This design was run with modified .lib files in place of the original ASAP7 PDK's. Gate delays, capacitances and power were changed (see the excerpt below), so these are not the results of the original ASAP7. The PDK's .lef, .gds and wire RC files are unchanged.

<file path="src/rtl/fifo_arb_pkg.sv">
// Shared types and width helpers for the FIFO write-port arbiter.
package fifo_arb_pkg;

  // Arbiter FSM: IDLE picks a winner, GRANT streams that winner's beats.
  typedef enum logic {
    IDLE  = 1'b0,
    GRANT = 1'b1
  } arb_state_t;

  // Width of a requester index; never narrower than one bit.
  function automatic int grant_w(input int num_req);
    return (num_req > 1) ? $clog2(num_req) : 1;
  endfunction

  // Width of the per-grant beat counter; it only has to reach MAX_BURST-1.
  function automatic int bcnt_w(input int max_burst);
    return (max_burst > 1) ? $clog2(max_burst) : 1;
  endfunction

endpackage : fifo_arb_pkg

</file>
<file path="src/rtl/fifo_wr_arbiter_rr_pick.sv">
// Rotating-priority encoder: the first asserted request at or after rr_ptr
// (wrapping modulo NUM_REQ) wins. Purely combinational.
module rr_pick
  import fifo_arb_pkg::*;
#(
  parameter int NUM_REQ = 4
) (
  input  logic [NUM_REQ-1:0]           req,
  input  logic [grant_w(NUM_REQ)-1:0]  rr_ptr,
  output logic [grant_w(NUM_REQ)-1:0]  winner,
  output logic                         any_req
);

  localparam int GW = grant_w(NUM_REQ);
  // One spare bit so NUM_REQ itself fits as the "nothing found" sentinel.
  localparam int OW = GW + 1;

  // Distance of each requester from the pointer, counted forwards with wrap.
  logic [OW-1:0] off [NUM_REQ];
  logic [OW-1:0] best_off;

  for (genvar gi = 0; gi < NUM_REQ; gi++) begin : g_off
    assign off[gi] = (OW'(gi) >= {1'b0, rr_ptr})
                   ? OW'(gi) - {1'b0, rr_ptr}
                   : OW'(gi) + OW'(NUM_REQ) - {1'b0, rr_ptr};
  end

  // Keep the valid requester with the smallest forward distance.
  always_comb begin
    best_off = OW'(NUM_REQ);
    winner   = '0;
    for (int i = 0; i < NUM_REQ; i++) begin
      if (req[i] && (off[i] < best_off)) begin
        best_off = off[i];
        winner   = GW'(i);
      end
    end
  end

  assign any_req = |req;

endmodule : rr_pick

</file>
<file path="src/rtl/fifo_wr_arbiter.sv">
// Shares the FIFO write port between NUM_REQ requesters. Round-robin between
// grants, packet-locked within a grant, with a forced release after MAX_BURST
// beats so a long packet cannot starve the others.
module fifo_wr_arbiter
  import fifo_arb_pkg::*;
#(
  parameter int NUM_REQ    = 4,
  parameter int DATA_WIDTH = 8,
  parameter int MAX_BURST  = 16
) (
  input  logic                          wr_clk,
  input  logic                          wr_rst_n,
  input  logic [NUM_REQ-1:0]            req_valid,
  input  logic [NUM_REQ-1:0]            req_last,
  input  logic [NUM_REQ*DATA_WIDTH-1:0] req_data,
  output logic [NUM_REQ-1:0]            req_ready,
  input  logic                          wr_full,
  output logic                          wr_en,
  output logic [DATA_WIDTH-1:0]         wr_data,
  output logic [grant_w(NUM_REQ)-1:0]   grant_id,
  output logic                          busy
);

  localparam int GRANT_W = grant_w(NUM_REQ);
  localparam int BCNT_W  = bcnt_w(MAX_BURST);
  localparam logic [BCNT_W-1:0]  BCNT_LAST = BCNT_W'(MAX_BURST - 1);
  localparam logic [GRANT_W-1:0] GID_MAX   = GRANT_W'(NUM_REQ - 1);

  arb_state_t         state_reg,     state_next;
  logic [GRANT_W-1:0] rr_ptr_reg,    rr_ptr_next;
  logic [GRANT_W-1:0] grant_id_reg,  grant_id_next;
  logic [BCNT_W-1:0]  burst_cnt_reg, burst_cnt_next;

  logic [GRANT_W-1:0] pick_winner;
  logic               pick_any;
  logic               granted;
  logic               beat;
  logic               release_beat;

  logic [DATA_WIDTH-1:0] data_arr [NUM_REQ];

  rr_pick #(
    .NUM_REQ (NUM_REQ)
  ) u_rr_pick (
    .req     (req_valid),
    .rr_ptr  (rr_ptr_reg),
    .winner  (pick_winner),
    .any_req (pick_any)
  );

  // Unpack the requester data lanes and steer ready to the grantee only.
  for (genvar gi = 0; gi < NUM_REQ; gi++) begin : g_req
    assign data_arr[gi]  = req_data[gi*DATA_WIDTH +: DATA_WIDTH];
    assign req_ready[gi] = granted & ~wr_full & (grant_id_reg == GRANT_W'(gi));
  end

  assign granted = (state_reg == GRANT);

  // A beat moves only when the grantee has data and the FIFO has room; full
  // freezes everything, including the burst counter.
  assign beat         = granted & req_valid[grant_id_reg] & ~wr_full;
  assign release_beat = beat & (req_last[grant_id_reg] | (burst_cnt_reg == BCNT_LAST));

  assign wr_en    = beat;
  assign wr_data  = data_arr[grant_id_reg];
  assign grant_id = grant_id_reg;
  assign busy     = granted;

  // State, pointer, grantee and beat counter registers.
  always_ff @(posedge wr_clk or negedge wr_rst_n) begin
    if (!wr_rst_n) begin
      state_reg     <= IDLE;
      rr_ptr_reg    <= '0;
      grant_id_reg  <= '0;
      burst_cnt_reg <= '0;
    end else begin
      state_reg     <= state_next;
      rr_ptr_reg    <= rr_ptr_next;
      grant_id_reg  <= grant_id_next;
      burst_cnt_reg <= burst_cnt_next;
    end
  end

  // Next-state: arbitrate in IDLE, count beats and release in GRANT.
  always_comb begin
    state_next     = state_reg;
    rr_ptr_next    = rr_ptr_reg;
    grant_id_next  = grant_id_reg;
    burst_cnt_next = burst_cnt_reg;
    case (state_reg)
      IDLE: begin
        if (pick_any) begin
          grant_id_next  = pick_winner;
          burst_cnt_next = '0;
          state_next     = GRANT;
        end
      end
      GRANT: begin
        if (release_beat) begin
          // Priority moves past the releasing requester so it goes last next time.
          state_next     = IDLE;
          rr_ptr_next    = (grant_id_reg == GID_MAX) ? '0 : grant_id_reg + GRANT_W'(1);
          burst_cnt_next = '0;
        end else if (beat) begin
          burst_cnt_next = burst_cnt_reg + BCNT_W'(1);
        end
      end
      default: begin
        state_next = IDLE;
      end
    endcase
  end

endmodule : fifo_wr_arbiter
</file>
<file path="config.mk">
export PLATFORM = asap7
export DESIGN_NAME = fifo_wr_arbiter
export DESIGN_NICKNAME = d
export VERILOG_FILES = /design/src/rtl/fifo_arb_pkg.sv /design/src/rtl/fifo_wr_arbiter_rr_pick.sv /design/src/rtl/fifo_wr_arbiter.sv
export SDC_FILE = /design/constraint.sdc
export NUM_CORES = 1
export LEC_CHECK = 0
export ABC_AREA = 1
export ABC_CLOCK_PERIOD_IN_PS = 790
export BUFFER_PORTS_ARGS = -buffer_cell BUFx2_ASAP7_75t_R
export CORE_MARGIN = 1
export CORE_UTILIZATION = 49
export CORNER = WC
export CTS_CLUSTER_DIAMETER = 40
export DETAILED_ROUTE_END_ITERATION = 10
export PLACE_DENSITY = 0.82
export SYNTH_ARGS = -nofsm -noshare
export SYNTH_HDL_FRONTEND = slang
export SYNTH_HIERARCHICAL = 1
export SYNTH_MINIMUM_KEEP_SIZE = 0
export SYNTH_SLANG_ARGS = --single-unit
export WC_NLDM_LIB_FILES = /design/modified/asap7sc7p5t_AO_RVT_SS_nldm_211120.lib /design/modified/asap7sc7p5t_INVBUF_RVT_SS_nldm_220122.lib /design/modified/asap7sc7p5t_OA_RVT_SS_nldm_211120.lib /design/modified/asap7sc7p5t_SIMPLE_RVT_SS_nldm_211120.lib /design/modified/asap7sc7p5t_SEQ_RVT_SS_nldm_220123.lib
</file>
<file path="constraint.sdc">
# times in ps, capacitances in fF
create_clock -name wr_clk -period 790 [get_ports wr_clk]
set_input_delay 79 -clock wr_clk [delete_from_list [all_inputs] [get_ports wr_clk]]
set_output_delay 79 -clock wr_clk [all_outputs]
set_load 0.5 [all_outputs]
</file>
<file path="asap7_excerpts/config.mk">
# Some lines of asap7/config.mk
# The design's config.mk overrides what is set with ?=.
export DONT_USE_CELLS          = *x1p*_ASAP7* *xp*_ASAP7*
export DONT_USE_CELLS          += SDF* ICG*
export IO_PLACER_H             ?= M4
export IO_PLACER_V             ?= M5
export MIN_ROUTING_LAYER       ?= M2
export MIN_CLK_ROUTING_LAYER   ?= M4
export MAX_ROUTING_LAYER       ?= M7
</file>
<file path="asap7_excerpts/tech.lef">
# Some lines of asap7/lef/asap7_tech_1x_201209.lef
LAYER M1
  TYPE ROUTING ;
  DIRECTION VERTICAL ;
  PITCH 0.036 ;
  WIDTH 0.018 ;
END M1
LAYER M2
  TYPE ROUTING ;
  DIRECTION HORIZONTAL ;
  WIDTH 0.018 ;
  PITCH 0.045 0.036 ;
END M2
LAYER M3
  TYPE ROUTING ;
  DIRECTION VERTICAL ;
  PITCH 0.036 ;
  WIDTH 0.018 ;
END M3
LAYER M4
  TYPE ROUTING ;
  DIRECTION HORIZONTAL ;
  PITCH 0.048 ;
  WIDTH 0.024 ;
END M4
LAYER M5
  TYPE ROUTING ;
  DIRECTION VERTICAL ;
  PITCH 0.048 ;
  WIDTH 0.024 ;
END M5
LAYER M6
  TYPE ROUTING ;
  DIRECTION HORIZONTAL ;
  PITCH 0.064 ;
  WIDTH 0.032 ;
END M6
LAYER M7
  TYPE ROUTING ;
  DIRECTION VERTICAL ;
  PITCH 0.064 ;
  WIDTH 0.032 ;
  TYPE ROUTING ;
  DIRECTION VERTICAL ;
END M7
# Some lines of asap7/lef/asap7sc7p5t_28_R_1x_220121a.lef
SITE asap7sc7p5t
  CLASS CORE ;
  SIZE 0.054 BY 0.270 ;
END asap7sc7p5t
</file>
<file path="asap7_excerpts/setRC.tcl">
# Some lines of asap7/setRC.tcl
# Resistance in kohm and capacitance in fF, per um of wire. Final timing uses extracted values instead.
set_layer_rc -layer M2 -resistance 4.62311E-02 -capacitance 1.84542E-01
set_layer_rc -layer M3 -resistance 3.63251E-02 -capacitance 1.53955E-01
set_layer_rc -layer M4 -resistance 2.03083E-02 -capacitance 1.89434E-01
set_layer_rc -layer M5 -resistance 1.93005E-02 -capacitance 1.71593E-01
set_layer_rc -layer M6 -resistance 1.18619E-02 -capacitance 1.76146E-01
set_layer_rc -layer M7 -resistance 1.25311E-02 -capacitance 1.47030E-01
set_wire_rc -signal -resistance 3.23151E-02 -capacitance 1.73323E-01
set_wire_rc -clock -resistance 5.13971E-02 -capacitance 1.44549E-01
</file>
<file path="asap7_excerpts/modified/cells.lib">
/* modified .lib: these are not the original PDK's values */
/* Excerpt of the modified library that the flow read. Cells: for some kinds of gate, the type with
   the most instances after synthesis of the first run. It also covers part of the worst setup path
   after synthesis of the first run. Some of that path's arcs have their delay table, with only the
   index points near the path's slews and loads. Where several tables fit an arc's edges, the
   slowest sets its delay; tables that set no delay on this path are left out. The other tables are
   samples, cut to their first index points. Units and nominal conditions, the same in each file,
   are given once. Everything else is left out. */
/* /design/modified/asap7sc7p5t_AO_RVT_SS_nldm_211120.lib (modified) */
library (asap7sc7p5t_AO_RVT_SS_nldm_211120) {
  delay_model : table_lookup;
  capacitive_load_unit (1,ff);
  leakage_power_unit : "1pW";
  time_unit : "1ps";
  voltage_unit : "1V";
  input_threshold_pct_fall : 50;
  input_threshold_pct_rise : 50;
  nom_voltage : 0.63;
  output_threshold_pct_fall : 50;
  output_threshold_pct_rise : 50;
  slew_lower_threshold_pct_fall : 10;
  slew_lower_threshold_pct_rise : 10;
  slew_upper_threshold_pct_fall : 90;
  slew_upper_threshold_pct_rise : 90;
  lu_table_template (delay_template_7x7_x1) {
    variable_1 : input_net_transition;
    variable_2 : total_output_net_capacitance;
  }
  power_lut_template (power_template_7x7_x1) {
    variable_1 : input_transition_time;
    variable_2 : total_output_net_capacitance;
  }
  cell (AO22x1_ASAP7_75t_R) {
    area : 0.13122;
    leakage_power () {
      value : 664.453;
    }
    pin (Y) {
      direction : output;
      function : "(A1 * A2) + (B1 * B2)";
      timing () {
        related_pin : "B1";
        timing_sense : positive_unate;
        timing_type : combinational;
        when : "(!A1 * A2 * B2)";
        cell_fall (delay_template_7x7_x1) {
          index_1 ("40, 80");
          index_2 ("0.72, 1.44");
          values ( \
            "87.0941, 96.3745", \
            "106.608, 116.119" \
          );
        }
      }
      internal_power () {
        related_pin : "B2";
        when : "(!A1 * !A2 * B1)";
        rise_power (power_template_7x7_x1) {
          index_1 ("5, 10, 20");
          index_2 ("0.72, 1.44");
          values ( \
            "0.0823648, 0.0854372", \
            "0.0808091, 0.0836934", \
            "0.0781106, 0.0805857" \
          );
        }
      }
    }
    pin (A1) {
      direction : input;
      capacitance : 0.270984;
    }
    pin (A2) {
      direction : input;
      capacitance : 0.29693;
    }
    pin (B1) {
      direction : input;
      capacitance : 0.288452;
    }
    pin (B2) {
      direction : input;
      capacitance : 0.308397;
    }
  }
}
/* /design/modified/asap7sc7p5t_INVBUF_RVT_SS_nldm_220122.lib (modified) */
library (asap7sc7p5t_INVBUF_RVT_SS_nldm_211120) {
  lu_table_template (delay_template_7x7_x1) {
    variable_1 : input_net_transition;
    variable_2 : total_output_net_capacitance;
  }
  cell (BUFx2_ASAP7_75t_R) {
    area : 0.0729;
    leakage_power () {
      value : 1376.71;
    }
    pin (Y) {
      direction : output;
      function : "A";
      timing () {
        related_pin : "A";
        timing_sense : positive_unate;
        timing_type : combinational;
        cell_fall (delay_template_7x7_x1) {
          index_1 ("10, 20");
          index_2 ("1.44, 2.88");
          values ( \
            "39.612, 45.8654", \
            "44.4938, 50.7694" \
          );
        }
      }
    }
    pin (A) {
      direction : input;
      capacitance : 0.38494;
    }
  }
  cell (INVx1_ASAP7_75t_R) {
    area : 0.04374;
    leakage_power () {
      value : 523.297;
    }
    pin (Y) {
      direction : output;
      function : "!A";
      timing () {
        related_pin : "A";
        timing_sense : negative_unate;
        timing_type : combinational;
        cell_fall (delay_template_7x7_x1) {
          index_1 ("20, 40");
          index_2 ("2.88, 5.76, 11.52");
          values ( \
            "31.7789, 50.0673, 86.5085", \
            "41.8207, 60.093, 96.4531" \
          );
        }
      }
    }
    pin (A) {
      direction : input;
      capacitance : 0.457225;
    }
  }
}
/* /design/modified/asap7sc7p5t_OA_RVT_SS_nldm_211120.lib (modified) */
library (asap7sc7p5t_OA_RVT_SS_nldm_211120) {
  lu_table_template (delay_template_7x7_x1) {
    variable_1 : input_net_transition;
    variable_2 : total_output_net_capacitance;
  }
  cell (OAI21x1_ASAP7_75t_R) {
    area : 0.11664;
    leakage_power () {
      value : 1240.99;
    }
    pin (Y) {
      direction : output;
      function : "(!A1 * !A2) + (!B)";
      timing () {
        related_pin : "A1";
        timing_sense : negative_unate;
        timing_type : combinational;
        cell_rise (delay_template_7x7_x1) {
          index_1 ("5, 10, 20");
          index_2 ("0.72, 1.44, 2.88");
          values ( \
            "26.4462, 34.6295, 50.7449", \
            "28.9151, 37.0596, 53.2908", \
            "34.2097, 42.3747, 58.6357" \
          );
        }
      }
    }
    pin (A1) {
      direction : input;
      capacitance : 0.760898;
    }
    pin (A2) {
      direction : input;
      capacitance : 0.647032;
    }
    pin (B) {
      direction : input;
      capacitance : 0.863994;
    }
  }
}
/* /design/modified/asap7sc7p5t_SIMPLE_RVT_SS_nldm_211120.lib (modified) */
library (asap7sc7p5t_SIMPLE_RVT_SS_nldm_211120) {
  lu_table_template (delay_template_7x7_x1) {
    variable_1 : input_net_transition;
    variable_2 : total_output_net_capacitance;
  }
  power_lut_template (power_template_7x7_x1) {
    variable_1 : input_transition_time;
    variable_2 : total_output_net_capacitance;
  }
  cell (AND2x2_ASAP7_75t_R) {
    area : 0.08748;
    leakage_power () {
      value : 1332.49;
    }
    pin (Y) {
      direction : output;
      function : "(A * B)";
      timing () {
        related_pin : "A";
        timing_sense : positive_unate;
        timing_type : combinational;
        cell_rise (delay_template_7x7_x1) {
          index_1 ("5, 10");
          index_2 ("1.44, 2.88");
          values ( \
            "38.2477, 45.9167", \
            "40.1751, 47.8404" \
          );
        }
      }
    }
    pin (A) {
      direction : input;
      capacitance : 0.425121;
    }
    pin (B) {
      direction : input;
      capacitance : 0.465869;
    }
  }
  cell (NAND2x1_ASAP7_75t_R) {
    area : 0.08748;
    leakage_power () {
      value : 652.736;
    }
    pin (Y) {
      direction : output;
      function : "(!A) + (!B)";
      timing () {
        related_pin : "B";
        timing_sense : negative_unate;
        timing_type : combinational;
        cell_rise (delay_template_7x7_x1) {
          index_1 ("10, 20");
          index_2 ("0.72, 1.44");
          values ( \
            "14.9384, 20.2372", \
            "18.7764, 23.8821" \
          );
        }
      }
      internal_power () {
        related_pin : "B";
        rise_power (power_template_7x7_x1) {
          index_1 ("5, 10");
          index_2 ("0.72, 1.44");
          values ( \
            "0.173414, 0.178838", \
            "0.166292, 0.173084" \
          );
        }
      }
    }
    pin (A) {
      direction : input;
      capacitance : 0.813911;
    }
    pin (B) {
      direction : input;
      capacitance : 0.813511;
    }
  }
  cell (NOR2x1_ASAP7_75t_R) {
    area : 0.08748;
    leakage_power () {
      value : 513.961;
    }
    pin (Y) {
      direction : output;
      function : "(!A * !B)";
      timing () {
        related_pin : "A";
        timing_sense : negative_unate;
        timing_type : combinational;
        cell_rise (delay_template_7x7_x1) {
          index_1 ("5, 10");
          index_2 ("0.72, 1.44");
          values ( \
            "24.1243, 32.169", \
            "26.9479, 35.0522" \
          );
        }
      }
    }
    pin (A) {
      direction : input;
      capacitance : 0.752164;
    }
    pin (B) {
      direction : input;
      capacitance : 0.764523;
    }
  }
  cell (OR2x2_ASAP7_75t_R) {
    area : 0.08748;
    leakage_power () {
      value : 1087.42;
    }
    pin (Y) {
      direction : output;
      function : "(A) + (B)";
      timing () {
        related_pin : "B";
        timing_sense : positive_unate;
        timing_type : combinational;
        cell_fall (delay_template_7x7_x1) {
          index_1 ("20, 40");
          index_2 ("1.44, 2.88");
          values ( \
            "58.1923, 66.0438", \
            "67.5543, 75.3436" \
          );
        }
      }
    }
    pin (A) {
      direction : input;
      capacitance : 0.421;
    }
    pin (B) {
      direction : input;
      capacitance : 0.433271;
    }
  }
  cell (TIEHIx1_ASAP7_75t_R) {
    area : 0.04374;
    leakage_power () {
      value : 0.485264;
    }
    pin (H) {
      direction : output;
      function : "1";
    }
  }
  cell (XOR2x2_ASAP7_75t_R) {
    area : 0.16038;
    leakage_power () {
      value : 1744.51;
    }
    pin (Y) {
      direction : output;
      function : "(A * !B) + (!A * B)";
      timing () {
        related_pin : "A";
        timing_sense : positive_unate;
        timing_type : combinational;
        when : "!B";
        cell_rise (delay_template_7x7_x1) {
          index_1 ("5, 10");
          index_2 ("1.44, 2.88, 5.76");
          values ( \
            "46.0032, 54.5061, 69.1567", \
            "48.0316, 56.5164, 71.1566" \
          );
        }
      }
    }
    pin (A) {
      direction : input;
      capacitance : 0.821837;
    }
    pin (B) {
      direction : input;
      capacitance : 0.874121;
    }
  }
}
/* /design/modified/asap7sc7p5t_SEQ_RVT_SS_nldm_220123.lib (modified) */
library (asap7sc7p5t_SEQ_RVT_SS_nldm_220123) {
  lu_table_template (delay_template_7x7) {
    variable_1 : input_net_transition;
    variable_2 : total_output_net_capacitance;
  }
  power_lut_template (passive_power_template_7x1) {
    variable_1 : input_transition_time;
  }
  cell (DFFASRHQNx1_ASAP7_75t_R) {
    area : 0.37908;
    leakage_power () {
      value : 2162.37;
    }
    pin (QN) {
      direction : output;
      function : "IQN";
      timing () {
        related_pin : "CLK";
        timing_sense : non_unate;
        timing_type : rising_edge;
        cell_rise (delay_template_7x7) {
          index_1 ("5, 10");
          index_2 ("0.72, 1.44, 2.88");
          values ( \
            "143.281, 158.73, 184.346", \
            "146.781, 162.257, 187.867" \
          );
        }
      }
    }
    pin (CLK) {
      direction : input;
      capacitance : 0.394924;
      internal_power () {
        when : "(!D * !RESETN * !SETN * !QN)";
        rise_power (passive_power_template_7x1) {
          index_1 ("5, 10, 20");
          values ( \
            "0.26958, 0.267584, 0.264422" \
          );
        }
      }
    }
    pin (D) {
      direction : input;
      capacitance : 0.480308;
    }
    pin (RESETN) {
      direction : input;
      capacitance : 0.640663;
    }
    pin (SETN) {
      direction : input;
      capacitance : 0.934033;
    }
    ff (IQN,IQNN) {
      clear : "!SETN";
      clocked_on : "CLK";
      next_state : "!D";
      preset : "!RESETN";
    }
  }
}
</file>
(results with the modified .lib)
; Use of the excerpt's cells after synthesis of the first run
[synth_cell_usage]
columns = lib_cell, count, area_um2
row1 = NAND2x1, 46, 4.024
row2 = INVx1, 10, 0.437
row3 = DFFASRHQNx1, 9, 3.412
row4 = AO22x1, 9, 1.181
row5 = BUFx2, 9, 0.656
row6 = OAI21x1, 8, 0.933
row7 = OR2x2, 7, 0.612
row8 = AND2x2, 5, 0.437
row9 = XOR2x2, 3, 0.481
row10 = NOR2x1, 3, 0.262
row11 = TIEHIx1, 1, 0.044
row12 = other types (14), 38, 4.593
row13 = all cells, 148, 17.073

; Slew, load and delay along the worst setup path after synthesis of the first run
; Ideal clock, no wire load.
[synth_path_start]
path_kind = flip-flop to output port
launch_clk_at_ps = 0.0
[synth_path_arcs]
columns = lib_cell, arc, edge_in_out, in_slew_ps, load_cap_fF, cell_delay_ps, t_out_ps
row1 = DFFASRHQNx1, CLK->QN, rise->rise, 0.0, 1.65, 159.0, 159.0
row2 = BUFx12f, A->Y, rise->rise, 84.8, 11.82, 63.7, 222.7
row3 = INVx11, A->Y, rise->fall, 32.3, 6.24, 19.2, 241.9
row4 = NAND2x1, B->Y, fall->rise, 19.0, 0.92, 19.9, 261.8
row5 = INVx1, A->Y, rise->fall, 29.8, 4.86, 49.3, 311.0
row6 = AO22x1, B1->Y, fall->fall, 68.6, 0.43, 97.3, 408.3
row7 = OR2x2, B->Y, fall->fall, 29.6, 0.38, 57.0, 465.2
row8 = BUFx2, A->Y, fall->fall, 18.8, 0.50, 39.8, 505.0
[synth_path_end]
t_arrival_ps = 505.0
t_required_ps = 711.0
setup_slack_ps = 206.0

(results with the modified .lib)
==> impl.org, run 1 <==
** Timing
- The number of hold violations in the final report was 0.
- Crit path setup slack, layout :: 40.36 ps
- Worst Clk Skew :: 4.739 ps
- Worst Hold Margin :: 23.15 ps
- Highest clock rate :: 1334 MHz
- In this run the tightest slew margin relative to its limit is a little over half.
- Share of the clock period used by the worst path after layout :: 94.89%
- Final-layout setup total negative slack :: 0 ps
- Minimum clock period :: 749.6 ps
- Setup repair after global routing left no endpoint under its margin.
- Slew at the pin closest to its max-slew limit :: 144.7 ps
- Setup violations remaining at the end of the flow were counted as 0.
- Count of final max-slew check failures :: 0

** Routing
- First DRT Iteration DRCs :: 22
- After detailed routing, the average wire length per cell comes to ~1.4 um.
- Number of vias per cell after detailed routing :: about 5.5
- Post-detailed-routing wire length :: roughly 360 um
- After detailed routing, the M3 layer carries ~160 um of wire.
- Detailed Routing Iterations Pass 1 :: 2
- The routed design uses 65 um of M4 wire.
- DRC violations left :: 0
- The detailed router put a total of 118 um of wire on M2.
- The count of nets left with antenna violations once routing finished came out at 0.
- Via total after detailed routing :: 1,374

** GRT
- Total congestion overflow after global routing :: 0
- GR Util All Layers :: 7.287%
- Number of global-route vias before repair :: 1,369
- The first global-routing pass estimated 580 um of wire.
- Entering global routing, the biggest net connects 10 pins.

** Floorplanning
- In this run the vertical extent of the chip is 7.902 um.
- The floorplan step set the die width to slightly below 8 um.
- CORE AREA :: 33.07 um2
- The die covers between 60 and 70 um2.
- Placement Rows :: 21
- Count of pins on the block boundary :: ~60
- Effective utilization at floorplan :: 51.63%

** Yosys
- A synthesized cell averages between 0.1 and 0.15 um2.
- In the synthesized netlist the dominant register cell turns out to be DFFASRHQNx1_ASAP7_75t_R.
- After synthesis, flip-flops and latches occupy 19.98% of the total area.
- Post-synthesis async set-or-reset flop share :: 100.0%
- Largest area contributor in the synthesized netlist :: NAND2x1_ASAP7_75t_R
- Count of different cell masters after synthesis :: 25
- Yosys Warn Count :: 33
- Counting every instance in the synthesized netlist gives 148.
- Counting flops and latches in the post-synthesis netlist gives 9.
- Top area cells in the synthesized netlist :: NAND2x1_ASAP7_75t_R (24%), DFFASRHQNx1_ASAP7_75t_R (20%), NAND3x1_ASAP7_75t_R (9.4%), AO22x1_ASAP7_75t_R (6.9%), OAI21x1_ASAP7_75t_R (5.5%)
- After synthesis the cells add up to 17.07 um2.
- The top cell type by area accounts for about a quarter of the synthesized area.

** Layout
- Fill cells in the final layout number 181.
- In the final layout, the share of cells above drive strength 1 is between 40 and 50%.
- In the layout the commonest cells are BUFx2_ASAP7_75t_R (63), NAND2x1_ASAP7_75t_R (46), INVx1_ASAP7_75t_R (10), NAND3x1_ASAP7_75t_R (10).
- Final Util :: between 60% and 70%
- For this run, the number of standard cells in the final layout without fillers is about 250.
- Relative to the synthesized area, the layout overhead comes to 32.03%.
- The register with the most flip-flops in the layout has 4 of them.
- At the end of the flow, the number of nets in the layout was about 250.
- The number of antenna diodes in the final layout is 0.
- Most common library cell in the layout ignoring fill and taps :: BUFx2_ASAP7_75t_R

** Clocking
- The clock reaches the later pin of the worst-skew pair after between 70 and 80 ps.
- Clock transition at the registers of the reported paths :: 37 ps
- Clk root buf :: BUFx2_ASAP7_75t_R
- In this run the number of H-tree levels came out at 1.
- Clock buffer depth :: 2
- CTS buffer count :: 3
- TritonCTS built the clock tree.
- Number of clock sinks :: 9

** Setup path
- The worst setup path is captured at an output pin.
- On the worst path, the slowest cell contributes a delay of 200 ps.
- Launch point of the critical path :: grant_id[0]$_DFFE_PN0P_
- The worst setup path is launched from a flip-flop.
- Ordered cell list for the critical path :: BUFx6f -> INVx11 -> NAND2x1 -> INVx1 -> AO22x1 -> OR2x2 -> BUFx2
- Critical path depth :: 7
- Reg-to-reg slack, setup :: 157 ps
- The number of buffers and inverters on the critical path is 4.
- The slowest stage of the critical path belongs to the cell DFFASRHQNx1_ASAP7_75t_R.
- The worst register-to-register path begins at grant_id[0]$_DFFE_PN0P_.
- The worst register-to-register path has a depth of 10.
- Crit path to :: wr_data[4]
- The setup path with the least slack is of type reg -> out.
- At the worst endpoint, the required time is 711 ps.
- CP top delay family :: flip-flops
- Reg-to-reg critical path endpoint :: burst_cnt_reg[1]$_DFFE_PN0P_
- Critical Path AT :: 671 ps
- Highest net fanout along the worst path :: 9

** Placement
- At the end of routability-driven placement, the weighted congestion stood at 0.5240.
- Number of port buffers :: 58
- Counting tap cells, the placed design contains a total of 245 instances.
- HPWL after DPL :: 317.6 um
- DP Worst Slack :: 95.98 ps

** Power
- For this design the ratio of total power to cell area is 5741 nW/um2.
- Largest voltage drop on the vdd net :: between 0.003 and 0.004 V
- Lkg Pwr :: 0.1409 uW

** Job
- Across the run, the number of max-cap violations was 0.

** Outcome
- Status :: completed

** Min path
- HP Class :: in -> async
-- synth_stat cells, types with 2 or more instances --
| cell type | count |
|---|---|
| AND2x2_ASAP7_75t_R | 5 |
| AO221x1_ASAP7_75t_R | 3 |
| AO22x1_ASAP7_75t_R | 9 |
| BUFx2_ASAP7_75t_R | 9 |
| DFFASRHQNx1_ASAP7_75t_R | 9 |
| INVx1_ASAP7_75t_R | 10 |
| INVx2_ASAP7_75t_R | 8 |
| INVx3_ASAP7_75t_R | 2 |
| NAND2x1_ASAP7_75t_R | 46 |
| NAND2x2_ASAP7_75t_R | 4 |
| NAND3x1_ASAP7_75t_R | 10 |
| NOR2x1_ASAP7_75t_R | 3 |
| OA21x2_ASAP7_75t_R | 2 |
| OAI21x1_ASAP7_75t_R | 8 |
| OR2x2_ASAP7_75t_R | 7 |
| OR3x1_ASAP7_75t_R | 2 |
| XOR2x2_ASAP7_75t_R | 3 |
-- worst min-delay path, stage by stage --
cell and delay [ps]:
BUFx2_ASAP7_75t_R 25, BUFx2_ASAP7_75t_R 32, BUFx2_ASAP7_75t_R 58
-- metrics by stage --
stage | cell area, um2 | total power [uW]
after CTS | 22.39 | 129.1
after global placement | 21.90 | 118.9
after detailed placement | 21.90 | 120.3
after global routing | 22.54 | 135.4
final | 22.54 | 129.4
after floorplan | 17.42 | 109.7
-- layer usage --
metal  vias up  track usage [%]  share of wire [%]
M5           0            2.929                5.0
M6           0                0                  0
M2         678            15.60                 33
M7           -                0                  0
M1         574                -                  -
M3         103            14.53                 44
M4          19            2.617                 18
-- final cells by class --
| type | count | area (um2) | share of cell area, % |
|---|---|---|---|
| Tie cell | 9 | 0.3937 | 1.746 |
| Multi-Input combinational cell | 104 | 11.20 | 49.68 |
| Timing Repair Buffer | 62 | 4.666 | 20.70 |
| Tap cell | 42 | 1.225 | 5.433 |
| Clock buffer | 3 | 0.2187 | 0.9702 |
| Clock inverter | 1 | 0.07290 | 0.3234 |
| Inverter | 22 | 1.356 | 6.016 |
| Sequential cell | 9 | 3.412 | 15.14 |
-- how the worst min path moves through the flow --
| stage | start | to | cells past startpoint |
|---|---|---|---|
| CTS | wr_rst_n | burst_cnt_reg[1]$_DFFE_PN0P_ | 3 |
| global placement | wr_rst_n | burst_cnt_reg[0]$_DFFE_PN0P_ | 1 |
| finish | wr_rst_n | burst_cnt_reg[1]$_DFFE_PN0P_ | 3 |
| global route | wr_rst_n | burst_cnt_reg[3]$_DFFE_PN0P_ | 3 |
| detailed placement | wr_rst_n | burst_cnt_reg[1]$_DFFE_PN0P_ | 1 |
| floorplan | wr_rst_n | burst_cnt_reg[0]$_DFFE_PN0P_ | 0 |
-- power by group --
group	internal, uW	switching [uW]	leakage (uW)
registers	22.0	3.80	0.0112
clock network	4.13	3.55	0.00285
logic	51.9	43.9	0.127
total	78.0	51.2	0.141
-- repair_timing --
action	4_1_cts	5_1_grt
hold endpoints to repair	9	0
setup endpoints to repair	1	5
resized for setup	1	0
hold buffers	2	0
setup buffers	0	1
-- cell families (layout without fill, tap and decap cells) --
| group | after synthesis | after routing | share of synthesized area, % |
|---|---|---|---|
| compound gates | 24 | 24 | 17.34 |
| xor+xnor | 3 | 3 | 2.818 |
| buf+inv | 34 | 88 | 14.52 |
| flops | 9 | 9 | 19.98 |
| other cells | 1 | 9 | 0.2562 |
| simple gates | 77 | 77 | 45.09 |
Note: power is estimated with default switching activity, not from simulation.
==> run 2: changes to the inputs <==
CAP_MARGIN = 10   (was not set)
CORE_UTILIZATION = 25   (was 49)
PLACE_DENSITY = not set   (was 0.82)
(results with the modified .lib)
==> impl.org, run 2 (synthesis results as in run 1) <==
** Clocking
- The number of clock sinks seen by CTS was 9 (unchanged).
- Clock tree from TritonCTS :: built (unchanged)
- Clock buffer depth :: 2 (unchanged)
- The root cell of the clock tree is BUFx2_ASAP7_75t_R (unchanged).
- The clock transition at the registers of the reported paths was 38 ps (was 37 ps).
- CTS buffer count :: 3 (unchanged)
- H-tree Lvls :: 1 (unchanged)
- Source-to-sink clock delay at the later pin of the worst-skew pair :: 78 ps (was 77 ps)

** Routing
- The number of vias after detailed routing came to 1,357 (was 1,374).
- The detailed-routed wire length on M3 is 130 um (was 159 um).
- Wire length the detailed router placed on M2 :: 173 um (was 118 um)
- The post-detailed-routing wire length was 357 um (was 362 um).
- Detailed Routing Iterations Pass 1 :: 2 (unchanged)
- First DRT Iteration DRCs :: 32 (was 22)
- The per-cell routed wire length came to 1.322 um (was 1.437 um).
- The ratio of routed vias to standard cells came to 5.026 (was 5.452).
- M4 routed wirelength :: 36 um (was 65 um)
- The remaining antenna violation count after routing was 0 (unchanged).
- DRC violations left :: 0 (unchanged)

** Job
- The number of violations of the max-capacitance limit came to 0 (unchanged).

** Setup path
- The kind of launch point of the worst setup path was a flip-flop (unchanged).
- The reg2reg setup slack came to 198 ps (was 157 ps).
- Required time of the critical path :: 711 ps (about the same)
- The peak fanout along the critical path was 10 (was 9).
- Launch point of the critical path :: grant_id[0]$_DFFE_PN0P_ (unchanged)
- Reg-to-reg critical path endpoint :: burst_cnt_reg[1]$_DFFE_PN0P_ (unchanged)
- Startpoint of the worst register-to-register path :: grant_id[0]$_DFFE_PN0P_ (unchanged)
- The endpoint class of the critical path was an output pin (unchanged).
- The worst endpoint data arrival time was 626 ps (was 671 ps).
- The number of cell instances on the worst register-to-register path is 10 (unchanged).
- The category of the most critical setup path was reg -> out (unchanged).

** Floorplanning
- Effective utilization at floorplan :: 25.68% (was 51.63%)
- The count of boundary I/O pins is 59 (unchanged).
- The number of placement rows was 30 (was 21).
- The floorplan die height was 10.26 um (was 7.902 um).
- Area of the die :: 105.3 um2 (was 62.44 um2)
- CORE AREA :: 66.48 um2 (was 33.07 um2)
- The floorplan die width was 10.26 um (was 7.902 um).

** GRT
- The remaining global-route overflow is 0 (unchanged).
- Number of global-route vias before repair :: 1,292 (was 1,369)
- The largest net degree at the start of global routing was 11 (was 10).
- First-pass GRT wire length :: 607 um (was 580 um)
- The global router's overall resource usage was 4.297% (was 7.287%).

** Min path
- The path category of the worst min-delay check is in -> async (unchanged).

** Placement
- The HPWL after detailed placement is 309.6 um (was 317.6 um).
- Final RePlAce weighted congestion :: 0.4989 (was 0.5240)
- The count of port buffers added during placement was 58 (unchanged).

** Layout
- The number of filler instances in the final layout came to 363 (was 181).
- Antenna fix cells :: 0 (unchanged)
- The layout-stage area growth over the synthesis result is 35.10% (was 32.03%).
- The number of flip-flops under the largest register name came to 4 (unchanged).
- Most common library cell in the layout ignoring fill and taps :: BUFx2_ASAP7_75t_R (unchanged)
- Number of nets in the layout :: 254 (unchanged)
- Ratio of cells with drive above 1 in the final layout :: 47.62% (unchanged)
- Most frequent cells in the layout: BUFx2_ASAP7_75t_R (63), NAND2x1_ASAP7_75t_R (46), INVx1_ASAP7_75t_R (10), NAND3x1_ASAP7_75t_R (10) (unchanged).

** Timing
- The final cycle utilization of the critical path came to 89.24% (was 94.89%).
- Slew at the pin closest to its max-slew limit :: 158.0 ps (was 144.7 ps)
- Worst Hold Margin :: 22.34 ps (was 23.15 ps)
- Worst Clk Skew :: 5.371 ps (was 4.739 ps)
- The worst relative slew slack was 50.62% (was 54.79%).
- Highest clock rate :: 1418 MHz (was 1334 MHz)
- Unrepaired setup endpoints after global routing :: no (unchanged)
- Count of endpoints failing setup in the final report :: 0 (unchanged)
- The sum of negative setup slack is 0 ps (unchanged).
- The minimum clock period after layout is 705.0 ps (was 749.6 ps).
- Count of endpoints failing hold in the final timing report :: 0 (unchanged)
- Count of final max-slew check failures :: 0 (unchanged)

** Power
- Power density of the placed cells :: 5591 nW/um2 (was 5741 nW/um2)
- The largest vdd supply drop was 0.0008198 V (was 0.003809 V).
- The switching power of the nets is 50.84 uW (was 51.23 uW).
- The internal power component came to 77.98 uW (was 78.04 uW).
- The sequential group share of total power is 19.4% (was 19.9%).
- Combinational share of power :: 74.6% (was 74.1%)
- The share of power burned in the clock network came to 6.0% (was 5.9%).
- Lkg Pwr :: 0.1409 uW (unchanged)
- The share of total power consumed by net switching was 39.42% (was 39.59%).

** Outcome
- Status: completed (unchanged).
==> run 2: cell type report <==
type / count / area, um2 / area share, %
flip-flops and latches: 9 / 3.412 / 14.79
repair buffers: 62 / 4.666 / 20.23
multi-input cells: 104 / 11.20 / 48.55
well taps: 60 / 1.750 / 7.585
clock buffers: 3 / 0.2187 / 0.9482
clock inverters: 1 / 0.07290 / 0.3161
inverters: 22 / 1.356 / 5.879
tie cells: 9 / 0.3937 / 1.707
==> run 2: worst max path at each step <==
| stage | to |
|---|---|
| CTS | wr_data[7] |
| finish | wr_data[7] |
| global route | wr_data[7] |
| detailed placement | wr_data[6] |
| global placement | wr_data[6] |
| floorplan | wr_data[1] |
==> run 2: repair_timing <==
item	CTS	global route
setup endpoints to repair	1	5
cloned	0	0
hold endpoints to repair	9	0
hold buffers	2	0
setup buffers	0	1
resized for setup	1	0
==> run 2: stage by stage <==
step	power (uW)	setup slack (ps)	utilization (%)	instances	instance area, um2
after floorplan	109.7	206.0	-	156	17.42
after global placement	120.4	96.53	33.73	263	22.42
after detailed placement	120.5	93.17	33.73	263	22.42
after CTS	129.1	10.34	34.47	269	22.92
after global routing	136.3	56.90	34.69	270	23.07
final	129.0	85.00	34.69	270	23.07
==> run 2: per-layer routing <==
| metal | GRT usage [%] | vias up | share of wire [%] |
|---|---|---|---|
| M7 | 0 | - | 0 |
| M6 | 0 | 0 | 0 |
| M5 | 1.869 | 0 | 4.5 |
| M4 | 1.010 | 17 | 10 |
| M3 | 6.227 | 90 | 36 |
| M2 | 12.21 | 676 | 48 |
| M1 | - | 574 | - |
==> run 2: critical path: stages, from the launching register on <==
cell and delay, ps:
DFFASRHQNx1_ASAP7_75t_R 169, BUFx6f_ASAP7_75t_R 67, INVx11_ASAP7_75t_R 25, NAND2x1_ASAP7_75t_R 23, INVx1_ASAP7_75t_R 55, AO22x1_ASAP7_75t_R 106
OR2x2_ASAP7_75t_R 58, BUFx2_ASAP7_75t_R 41
==> run 2: power groups by stage <==
stage | combinational, uW | sequential [uW] | clock [uW]
2_1_floorplan | 84.3 | 25.4 | 0
3_3_place_gp | 93.7 | 26.7 | 0
3_5_place_dp | 93.6 | 26.9 | 0
4_1_cts | 94.6 | 26.7 | 7.85
5_1_grt | 103 | 25.5 | 8.21
6_report | 96.2 | 25.0 | 7.70
==> run 3: changes to the inputs <==
CORE_ASPECT_RATIO = 2   (was not set)
(results with the modified .lib)
==> impl.org, run 3 (synthesis results as in run 1) <==
** Outcome
- Status: completed (unchanged).

** Timing
- The worst relative slew slack was 37.10% (was 50.62%).
- Final-layout setup total negative slack :: 0 ps (unchanged)
- Unrepaired setup endpoints after global routing: no (unchanged).
- Minimum clock period :: 751.6 ps (was 705.0 ps)
- The transition time at the pin with the least slew margin came to 201.3 ps (was 158.0 ps).
- Count of final max-slew check failures :: 0 (unchanged)
- Crit path setup slack, layout :: 38.42 ps (was 85.00 ps)
- The worst slack on hold paths was 15.78 ps (was 22.34 ps).
- Count of endpoints failing setup in the final report :: 0 (unchanged)
- Worst Clk Skew :: 2.275 ps (was 5.371 ps)
- The fmax came to 1331 MHz (was 1418 MHz).
- Count of endpoints failing hold in the final timing report :: 0 (unchanged)
- The final cycle utilization of the critical path was 95.14% (was 89.24%).

** Setup path
- Master of the slowest instance on the critical path :: DFFASRHQNx1_ASAP7_75t_R (unchanged)
- Crit path kind :: reg -> out (unchanged)
- Ordered cell list for the critical path :: INVx2 -> NAND2x1 -> INVx2 -> AO22x1 -> OR2x2 -> BUFx2 (was BUFx6f -> INVx11 -> NAND2x1 -> INVx1 -> AO22x1 -> OR2x2 -> BUFx2)
- The endpoint class of the critical path is an output pin (unchanged).
- Crit path launch type :: flip-flop (unchanged)
- The worst endpoint data arrival time was 673 ps (was 626 ps).
- CP top delay family :: flip-flops (was buffers and inverters)
- By instance count, the cell type seen most on the critical path is INVx2_ASAP7_75t_R.
- Buffers and inverters on the worst path :: 3 (was 4)
- Reg-to-reg slack, setup :: 175 ps (was 198 ps)
- The required time at the endpoint of the critical path was 711 ps (about the same).
- The critical path's largest stage delay is 245 ps (was 169 ps).
- The peak fanout along the critical path is 9 (was 10).

** Floorplanning
- The starting density of the core came to 26.06% (was 25.68%).
- The core region area came to 65.52 um2 (was 66.48 um2).
- Chip height :: 13.69 um (was 10.26 um)
- Die span in x :: 7.843 um (was 10.26 um)
- The number of placement rows was 42 (was 30).
- Count of pins on the block boundary :: 59 (unchanged)
- Area of the die :: 107.3 um2 (was 105.3 um2)

** Clocking
- Clock tree from TritonCTS :: built (unchanged)
- The number of levels the H-tree was split into is 1 (unchanged).
- The number of buffers created by CTS was 3 (unchanged).
- The maximum number of buffers from clock root to sink is 2 (unchanged).
- The clock transition at the registers of the reported paths came to 28 ps (was 38 ps).
- Clk root buf :: BUFx4_ASAP7_75t_R (was BUFx2_ASAP7_75t_R)
- The number of clock sinks seen by CTS was 9 (unchanged).
- The clock latency on the worst-skew pair was 91 ps (was 78 ps).

** Routing
- The length of routed wiring on M2 was 127 um (was 173 um).
- The detailed-routed wire length on M3 is 208 um (was 130 um).
- Wirelength per Cell :: 1.346 um (was 1.322 um)
- Antenna viol nets, final :: 0 (unchanged)
- The number of vias after detailed routing is 1,352 (was 1,357).
- The ratio of routed vias to standard cells is 4.583 (was 5.026).
- First DRT Iteration DRCs :: 14 (was 32)
- DRC violations left :: 0 (unchanged)
- Detailed Routing Iterations Pass 1 :: 2 (unchanged)
- M4 routed wirelength :: 46 um (was 36 um)
- The post-detailed-routing wire length came to 397 um (was 357 um).

** GRT
- The largest net degree at the start of global routing came to 10 (was 11).
- GR Util All Layers :: 4.654% (was 4.297%)
- Total congestion overflow after global routing :: 0 (unchanged)
- The global-route wire length before repair is 647 um (was 607 um).
- Number of global-route vias before repair :: 1,448 (was 1,292)

** Layout
- The post-route core utilization is 36.69% (was 34.69%).
- Most frequent cells in the layout :: BUFx2_ASAP7_75t_R (60), NAND2x1_ASAP7_75t_R (46), NAND3x1_ASAP7_75t_R (10) (was BUFx2_ASAP7_75t_R (63), NAND2x1_ASAP7_75t_R (46), INVx1_ASAP7_75t_R (10), NAND3x1_ASAP7_75t_R (10))
- Antenna fix cells :: 0 (unchanged)
- The number of flip-flops under the largest register name came to 4 (unchanged).
- The layout cell share with drive strength beyond 1 is 48.34% (was 47.62%).
- The final-stage net count came to 255 (was 254).
- The number of cells in the finished layout apart from fillers was 295 (was 270).
- The layout-stage area growth over the synthesis result came to 40.82% (was 35.10%).
- The most common cell after layout, fill and taps aside was BUFx2_ASAP7_75t_R (unchanged).

** Placement
- HPWL after DPL :: 354 um (was 309.6 um)
- The placed instance count was 288 (was 263).
- Number of port buffers :: 58 (unchanged)
- Final RePlAce weighted congestion :: 0.5194 (was 0.4989)
- The post-place setup slack is 90.45 ps (was 93.17 ps).

** Min path
- HP Class :: in -> async (unchanged)

** Job
- Max-cap violations :: 0 (unchanged)

** Power
- The reported leakage power was 0.1455 uW (was 0.1409 uW).
- The total power density per cell area was 5657 nW/um2 (was 5591 nW/um2).
- The largest vdd supply drop came to 0.002516 V (was 0.0008198 V).
run 3: cell count changes in the layout (fill, tap and decap cells not counted):
cell	change
BUFx4_ASAP7_75t_R	+4
INVx1_ASAP7_75t_R	-1
INVx2_ASAP7_75t_R	+1
BUFx6f_ASAP7_75t_R	+1
BUFx2_ASAP7_75t_R	-3
INVx3_ASAP7_75t_R	-1
run 3: repair_timing:
action	CTS	global route
setup endpoints to repair	1	5
endpoints found under the hold margin	9	0
setup buffers	0	1
hold buffers	2	0
gates resized for setup	2	0
run 3: layout make-up:
| cell class | count | area, um2 |
|---|---|---|
| fill | 362 | 41.48 |
| clock buffer | 4 | 0.4082 |
| inverter | 22 | 1.371 |
| timing repair buffer | 63 | 4.811 |
| multi-input combinational | 104 | 11.20 |
| tie | 9 | 0.3937 |
| sequential | 9 | 3.412 |
| tap | 84 | 2.449 |
run 3: path summary, 6_finish.rpt:
| path | depth (start not counted) | end | startpoint |
|---|---|---|---|
| hold reg to reg | 3 | rr_ptr_reg[1]$_DFFE_PN0P_ | rr_ptr_reg[1]$_DFFE_PN0P_ |
| setup / recovery | 6 | wr_data[2] | grant_id[1]$_DFFE_PN0P_ |
| setup reg to reg | 7 | burst_cnt_reg[0]$_DFFE_PN0P_ | grant_id[1]$_DFFE_PN0P_ |
| min in group wr_clk | 4 | grant_id[1]$_DFFE_PN0P_ | req_valid[3] |
| hold / removal | 3 | burst_cnt_reg[1]$_DFFE_PN0P_ | wr_rst_n |
| max in group asynchronous | 3 | grant_id[0]$_DFFE_PN0P_ | wr_rst_n |
run 3: metrics by stage:
stage                     total power, uW  area [um2]
after floorplan                     109.7       17.42
after global placement              122.7       23.27
after detailed placement            123.3       23.27
after CTS                           136.0       23.90
after global routing                143.6       24.04
final                               136.0       24.04
run 3: per-layer routing:
metal  GRT usage [%]  up-vias  part of all wire, %
M1                 -      576                    -
M2             8.743      686                   32
M3             10.44       70                   52
M4             1.713       20                   12
M5             1.466        0                  3.8
M6                 0        0                    0
M7                 0        -                    0
run 3: worst register-to-register path: cells and delay by family (launching register included):
kind	cells	stage delay (ps)
compound gates	1	49
buf+inv	2	115
flops	1	254
simple gates	4	132
run 3: power breakdown:
group	switching, uW	leakage, uW	internal, uW	total (uW)
logic	43.7	0.130	53.9	97.7
clock network	3.34	0.00482	8.29	11.6
registers	4.62	0.0112	22.0	26.7
total	51.6	0.145	84.2	136
